--- config.mk ---
export PLATFORM = ihp-sg13g2
export DESIGN_NAME = gcd_scheduler
export DESIGN_NICKNAME = d
export VERILOG_FILES = /design/src/rtl/gcd_scheduler.sv
export SDC_FILE = /design/constraint.sdc
export NUM_CORES = 1
export LEC_CHECK = 0
export BUFFER_PORTS_ARGS = -buffer_cell sg13g2_buf_2
export CELL_PAD_IN_SITES_DETAIL_PLACEMENT = 1
export CELL_PAD_IN_SITES_GLOBAL_PLACEMENT = 2
export CORE_UTILIZATION = 35
export DETAILED_ROUTE_END_ITERATION = 6
export GPL_ROUTABILITY_DRIVEN = 0
export PLACE_DENSITY = 0.86
export SYNTH_ARGS = -nofsm -noshare
export SYNTH_HDL_FRONTEND = slang
export SYNTH_SLANG_ARGS = --single-unit
--- constraint.sdc ---
create_clock -name clk -period 2.9 [get_ports clk]
set_input_delay 0.435 -clock clk [delete_from_list [all_inputs] [get_ports clk]]
set_output_delay 0.435 -clock clk [all_outputs]
set_load 0.005 [all_outputs]
--- src/rtl/gcd_scheduler.sv ---
// gcd_scheduler: round-robin arbiter sharing one subtractive GCD engine between N_REQ requesters,
// with a zero-operand bypass and a WAIT watchdog.
module gcd_scheduler #(
    parameter int N_REQ      = 4,
    parameter int DATA_WIDTH = 8,
    parameter int TIMEOUT    = 1024
) (
    input  logic                        clk,
    input  logic                        n_rst,
    input  logic [N_REQ-1:0]            req,
    input  logic [N_REQ*DATA_WIDTH-1:0] req_a,
    input  logic [N_REQ*DATA_WIDTH-1:0] req_b,
    output logic [N_REQ-1:0]            ack,
    output logic [DATA_WIDTH-1:0]       res,
    output logic                        err,
    output logic                        busy,
    output logic                        eng_start,
    output logic [DATA_WIDTH-1:0]       eng_a,
    output logic [DATA_WIDTH-1:0]       eng_b,
    input  logic                        eng_done,
    input  logic [DATA_WIDTH-1:0]       eng_res
);
    localparam int IW = $clog2(N_REQ);
    localparam int TW = $clog2(TIMEOUT);

    typedef enum logic [1:0] {IDLE, LAUNCH, WAIT, RESP} state_t;

    state_t                state_q, state_d;
    logic [IW-1:0]         ptr_q, ptr_d, grant_q, grant_d;
    logic [DATA_WIDTH-1:0] a_q, a_d, b_q, b_d, res_q, res_d;
    logic [TW-1:0]         timer_q, timer_d;
    logic                  err_q, err_d;
    logic                  found;
    logic [IW-1:0]         pick, cand;
    logic [DATA_WIDTH-1:0] a_arr [N_REQ];
    logic [DATA_WIDTH-1:0] b_arr [N_REQ];

    for (genvar i = 0; i < N_REQ; i++) begin : g_unpack
        assign a_arr[i] = req_a[i*DATA_WIDTH +: DATA_WIDTH];
        assign b_arr[i] = req_b[i*DATA_WIDTH +: DATA_WIDTH];
    end

    // First pending request at or after ptr, wrapping modulo N_REQ.
    always_comb begin
        found = 1'b0;
        pick  = '0;
        cand  = '0;
        for (int i = 0; i < N_REQ; i++) begin
            cand = IW'((int'(ptr_q) + i) % N_REQ);
            if (!found && req[cand]) begin
                found = 1'b1;
                pick  = cand;
            end
        end
    end

    always_comb begin
        state_d = state_q;
        ptr_d   = ptr_q;
        grant_d = grant_q;
        a_d     = a_q;
        b_d     = b_q;
        timer_d = timer_q;
        res_d   = res_q;
        err_d   = err_q;
        case (state_q)
            IDLE: if (found) begin
                grant_d = pick;
                a_d     = a_arr[pick];
                b_d     = b_arr[pick];
                timer_d = '0;
                if (a_d == '0 || b_d == '0) begin
                    res_d   = a_d | b_d;
                    err_d   = 1'b0;
                    state_d = RESP;
                end else begin
                    state_d = LAUNCH;
                end
            end
            LAUNCH: state_d = WAIT;
            WAIT: if (eng_done) begin
                res_d   = eng_res;
                err_d   = 1'b0;
                state_d = RESP;
            end else if (timer_q == TW'(TIMEOUT - 1)) begin
                res_d   = '0;
                err_d   = 1'b1;
                state_d = RESP;
            end else begin
                timer_d = timer_q + 1'b1;
            end
            RESP: begin
                ptr_d   = (grant_q == IW'(N_REQ - 1)) ? '0 : grant_q + 1'b1;
                state_d = IDLE;
            end
            default: state_d = IDLE;
        endcase
    end

    always_ff @(posedge clk or negedge n_rst) begin
        if (!n_rst) begin
            state_q <= IDLE;
            ptr_q   <= '0;
            grant_q <= '0;
            a_q     <= '0;
            b_q     <= '0;
            timer_q <= '0;
            res_q   <= '0;
            err_q   <= 1'b0;
        end else begin
            state_q <= state_d;
            ptr_q   <= ptr_d;
            grant_q <= grant_d;
            a_q     <= a_d;
            b_q     <= b_d;
            timer_q <= timer_d;
            res_q   <= res_d;
            err_q   <= err_d;
        end
    end

    assign ack       = {{(N_REQ-1){1'b0}}, state_q == RESP} << grant_q;
    assign res       = (state_q == RESP) ? res_q : '0;
    assign err       = (state_q == RESP) && err_q;
    assign busy      = state_q != IDLE;
    assign eng_start = state_q == LAUNCH;
    assign eng_a     = a_q;
    assign eng_b     = b_q;
endmodule

# [After elaboration in Yosys (flattened, before gate mapping)]
# Cells that the tools add are included.
[totals] reg_bits=41 latchBits=0 ramBits=0 mem_bits_ro=0 out_inout_bits=31 elab_cells=91 mem_count=0
[op_classes] n_addsub=5 n_mul=0 div=0 order_cmp=5 eq_ne=10 shifts=1 muxes=43 bitwise_logic=2 n_reduce_logical=17
[ops] cell="$mux 8" n=9
[ops] cell="$bmux 8 s2" n=2
[ops] cell="$mux 10" n=3
[ops] cell="$pmux 10 s2" n=1
[ops] cell="$mux 2" n=9
[ops] cell="$logic_not 8->1" n=2
[ops] cell="$pmux 8 s2" n=1
[ops] cell="$lt 2x3->1 const B" n=4
[ops] cell="$mux 1" n=12
[ops] cell="$add 10x1->10 const B" n=1
[ops] cell="$eq 10x10->1 const B" n=1
[ops] cell="$bmux 1 s2" n=4
[ops] cell="$ne 2x2->1 const B" n=4
[ops] cell="$or 8x8->8" n=1
[ops] cell="$pmux 2 s4" n=1
[ops] cell="$reduce_and 4->1" n=2
[ops] cell="$eq 2x2->1 const B" n=3
[ops] cell="$add 2x1->2 const B" n=2
[ops] cell="$add 2x2->2 const B" n=2
[ops] cell="$logic_and 1x1->1" n=4
[ops] cell="$reduce_and 2->1" n=2
[ops] cell="$reduce_bool 2->1" n=2
[ops] cell="$shl 1x2->4" n=1
[ops] cell="$ge 3x3->1 const B" n=1
[ops] cell="7 further kinds" n=9

# [Depth between registers and ports, before layout]
[depth] ltp_word=21 ltp_mapped=11

# [Worst setup path before layout]
# OpenSTA, ideal clock, no wires.
[synth_timing] path_kind="input-to-reg" start="input req[0]" end="register res_q[0]" setup_ns=0.122 arrival_ns=1.831 slack_ns=0.947 cell_stages=10 path_buffers=3 cell_sequence="mux2_1 > a221oi_1 > buf_8 > buf_16 > mux4_1 > nor4_1 > a221oi_1 > nor2b_1 > buf_4 > mux2_1"
[synth_via] elab_chain_cells=20
[synth_lines] element="start: declaration" line_no="10" rtl="input logic [N_REQ-1:0] req,"
[synth_lines] element="$bmux 1 s2" line_no="50" rtl="if (!found && req[cand]) begin"
[synth_lines] element="$mux 1 (implied by the code)" line_no="50"
[synth_lines] element="$mux 1" line_no="50"
[synth_lines] element="$logic_not 1->1" line_no="50"
[synth_lines] element="$logic_and 1x1->1" line_no="50"
[synth_lines] element="$mux 1" line_no="50"
[synth_lines] element="$logic_not 1->1" line_no="50"
[synth_lines] element="$logic_and 1x1->1" line_no="50"
[synth_lines] element="(+3 left out)"
[synth_lines] element="$mux 2" line_no="50"
[synth_lines] element="$not 2->3 (implied by the code)" line_no="69, 70"
[synth_lines] element="$bmux 8 s2 (on tied branches)" line_no="69, 70"
[synth_lines] element="$mux 8 (on tied branches) (2 in a row)" line_no="69, 70"
[synth_lines] element="$logic_not 8->1 / $or 8x8->8 (equally long branches)" line_no="72, 73"
[synth_lines] element="$logic_or 1x1->1 / $mux 8 (equally long branches)" line_no="72" rtl="if (a_d == '0 || b_d == '0) begin"
[synth_lines] element="$ne 2x2->1 (no source line) / $mux 8 (equally long branches)"
[synth_lines] element="$reduce_and 4->1 (no source line) / $pmux 8 s2 (equally long branches)"
[synth_lines] element="end signal: assignment" line_no="117" rtl="res_q <= res_d;"
[synth_lines] element="end: declaration" line_no="30" rtl="logic [DATA_WIDTH-1:0] a_q, a_d, b_q, b_d, res_q, res_d;"
# Several ways; a longest one is shown, not always the timed one. The select of a mux whose other input is x is not followed.
# A chain may end at the register's enable or synchronous reset.

# [Final worst setup path]
[layout_timing] start="input req[2]" end="register res_q[7]"
# The elaborated chain is that of the path after synthesis.

==> results.ini <==
[status]
run_status=completed

[logic_synthesis]
ys.flop_type=dfrbpq_1
synth.most_common_cell=dfrbpq_1
synth_top_area_share_pct=46.2
synthCells=216
ys_seq_elements=41
syn_nets=295
avgSynthCellArea_um2=20.1
synth_cell_types=27
synth_seq_area_share_pct=46.2
synth_common_cells=dfrbpq_1 (41), o21ai_1 (34), mux2_1 (27)
yosysTopAreaCell=dfrbpq_1
yosysWarnings=1
synth_area_um2=4350
synth_area_leaders=dfrbpq_1 (46%), mux4_1 (14%), mux2_1 (11%), o21ai_1 (7.1%), nand2_1 (2.8%)

[routing]
wire_per_inst_um=32.1
dr.pass1.iters=6
vias=2090
vias_per_cell=5.94
antenna_left=0
wl_um=11300
drtIter0Drc=111
drc_errors=0

[placed_design]
place_hpwl_um=9640
io_buffer_count=109
dpl.cell_count=336
place_ws_ns=0.347

[timing]
layout_setup_ws_ns=0.597
drv_fanout=0
maxSlewViolCount=0
worst_slew_pin_slew_ns=0.337
fin_crit_ns=2.30
skew_ns=0.00543
fin_crit_sh_pct=79.4
setup_viol=0
rsz0062_at_grt=false
hold_viol=0
slew_headroom_pct=86.6
max_freq_ghz=0.434
tns_ns=0

[clocking]
cts_setup_buffers=0
cts_hold_buf=0
clock-sinks=41
cts_root_buf=buf_4
clk_pin_slew_ns=0.04
cts_tree=done
clk_latency_ns=0.23
cts_resized=0
numCtsBuffers=9
cts.path.max_buffers=2
cts_max_level=3

[worst_setup_path]
cp.required_ns=3.01
endpoint_kind=flip-flop
cp_max_fo=8
criticalPathCategory=primary input to flip-flop
reg2reg_setup_slack_ns=0.61
r2r_end=res_q[7]
worst_setup_path_start_kind=primary input
r2r-start=ptr_q[1]
crit_arrival_ns=2.41
r2r_cells=9

[pwr]
p_per_area_nw_per_um2=453
peakVddDrop_uv=3670
power.static_leakage_nw=415
total_power_mw=2.51

[floorplanning]
row_count=29
core_area_um2=12200
taps=0
design.die.area_um2=21500
start_util_pct=35.8
ios=110
die_h_um=146
die_x_um=146

[grt]
antenna_found_initial=0
grt_usage_pct=7.23
grt_first_pass_wirelength_um=17000
grt_pass1_vias=2427
grt-ovfl-total=0
grt_max_degree=9

[job]
cap_violations=0

[finish]
fin_cells=352
finalNetCount=426
layout-drive-gt1-share_pct=34.7
nFillCells=839
syn2layout_area_growth_pct=27.0
antenna-diode-count=0

[worst_hold_path]
worstHoldStart=timer_q[2]
holdPathStages=1
hp-class=flip-flop to flip-flop
hold-path-endpoint=timer_q[2]

-- sequential cells by signal, indices dropped and copies added (netlist names) --
name / count
ptr_q: 2
eng_b: 8
eng_a: 8
res_q: 8
timer_q: 10
err_q: 1
state_q: 2
grant_q: 2
-- logic make-up after synthesis --
| family | Yosys count | share of synthesized area [%] |
|---|---|---|
| simple gates | 68 | 13.7 |
| compound gates | 44 | 9.76 |
| mux | 43 | 25.3 |
| flops | 41 | 46.2 |
| buf+inv | 18 | 4.46 |
| xor+xnor | 2 | 0.667 |
-- power by group --
part           switching (mW)  internal (mW)
logic                   0.467          0.580
clock network           0.131          0.121
registers               0.104           1.10
-- worst max-delay path, stage by stage --
cell	delay [ns]
buf_2	0.07
mux2_1	0.12
a221oi_1	0.32
buf_1	0.26
mux4_1	0.32
nor4_1	0.18
a221oi_1	0.16
nor2b_1	0.11
buf_1	0.22
mux2_1	0.21
-- worst max-delay path by stage --
| stage | startpoint | end | slack [ns] | cells after the start |
|---|---|---|---|---|
| after floorplan | req[0] | res_q[0] | 0.95 | 10 |
| after global placement | req[2] | res_q[0] | 0.41 | 10 |
| after detailed placement | req[2] | res_q[1] | 0.35 | 10 |
| after CTS | req[2] | res_q[7] | 0.58 | 10 |
| after global routing | ptr_q[1] | res_q[1] | 0.39 | 9 |
| final | req[2] | res_q[7] | 0.60 | 10 |
-- cell usage in the layout (no fill, tap or decap), types with 10 or more instances in the layout --
master and n:
nand2_1 17, mux4_1 16, buf_1 22, dfrbpq_1 41, buf_2 110, o21ai_1 34, buf_4 10, and2_1 10
mux2_1 27, inv_1 12, nor2_1 11
-- routing by layer --
metal / GRT usage (%) / up-vias / routed length [um]
Metal5: 0 / - / 0
Metal4: 0 / 0 / 48
Metal3: 12.1 / 12 / 5260
Metal2: 17.5 / 965 / 5980
Metal1: - / 1113 / -
-- per-stage QoR --
| stage | hold WS [ns] | instance area [um^2] | utilization [%] |
|---|---|---|---|
| after floorplan | 0.270 | 4350 | - |
| after global placement | 0.283 | 5360 | 44.1 |
| after detailed placement | 0.297 | 5360 | 44.1 |
| after CTS | 0.310 | 5520 | 45.5 |
| after global routing | 0.330 | 5520 | 45.5 |
| final | 0.307 | 5520 | 45.5 |
-- area by class of cell --
class / count / area, um^2 / area share [%]
clock buffers: 9 / 131 / 2.36
inverters: 5 / 27.2 / 0.493
clock inverters: 7 / 38.1 / 0.690
multi-input cells: 157 / 2150 / 38.9
flip-flops and latches: 41 / 2010 / 36.4
repair buffers: 133 / 1170 / 21.2
(Power assumes the default switching activity.)
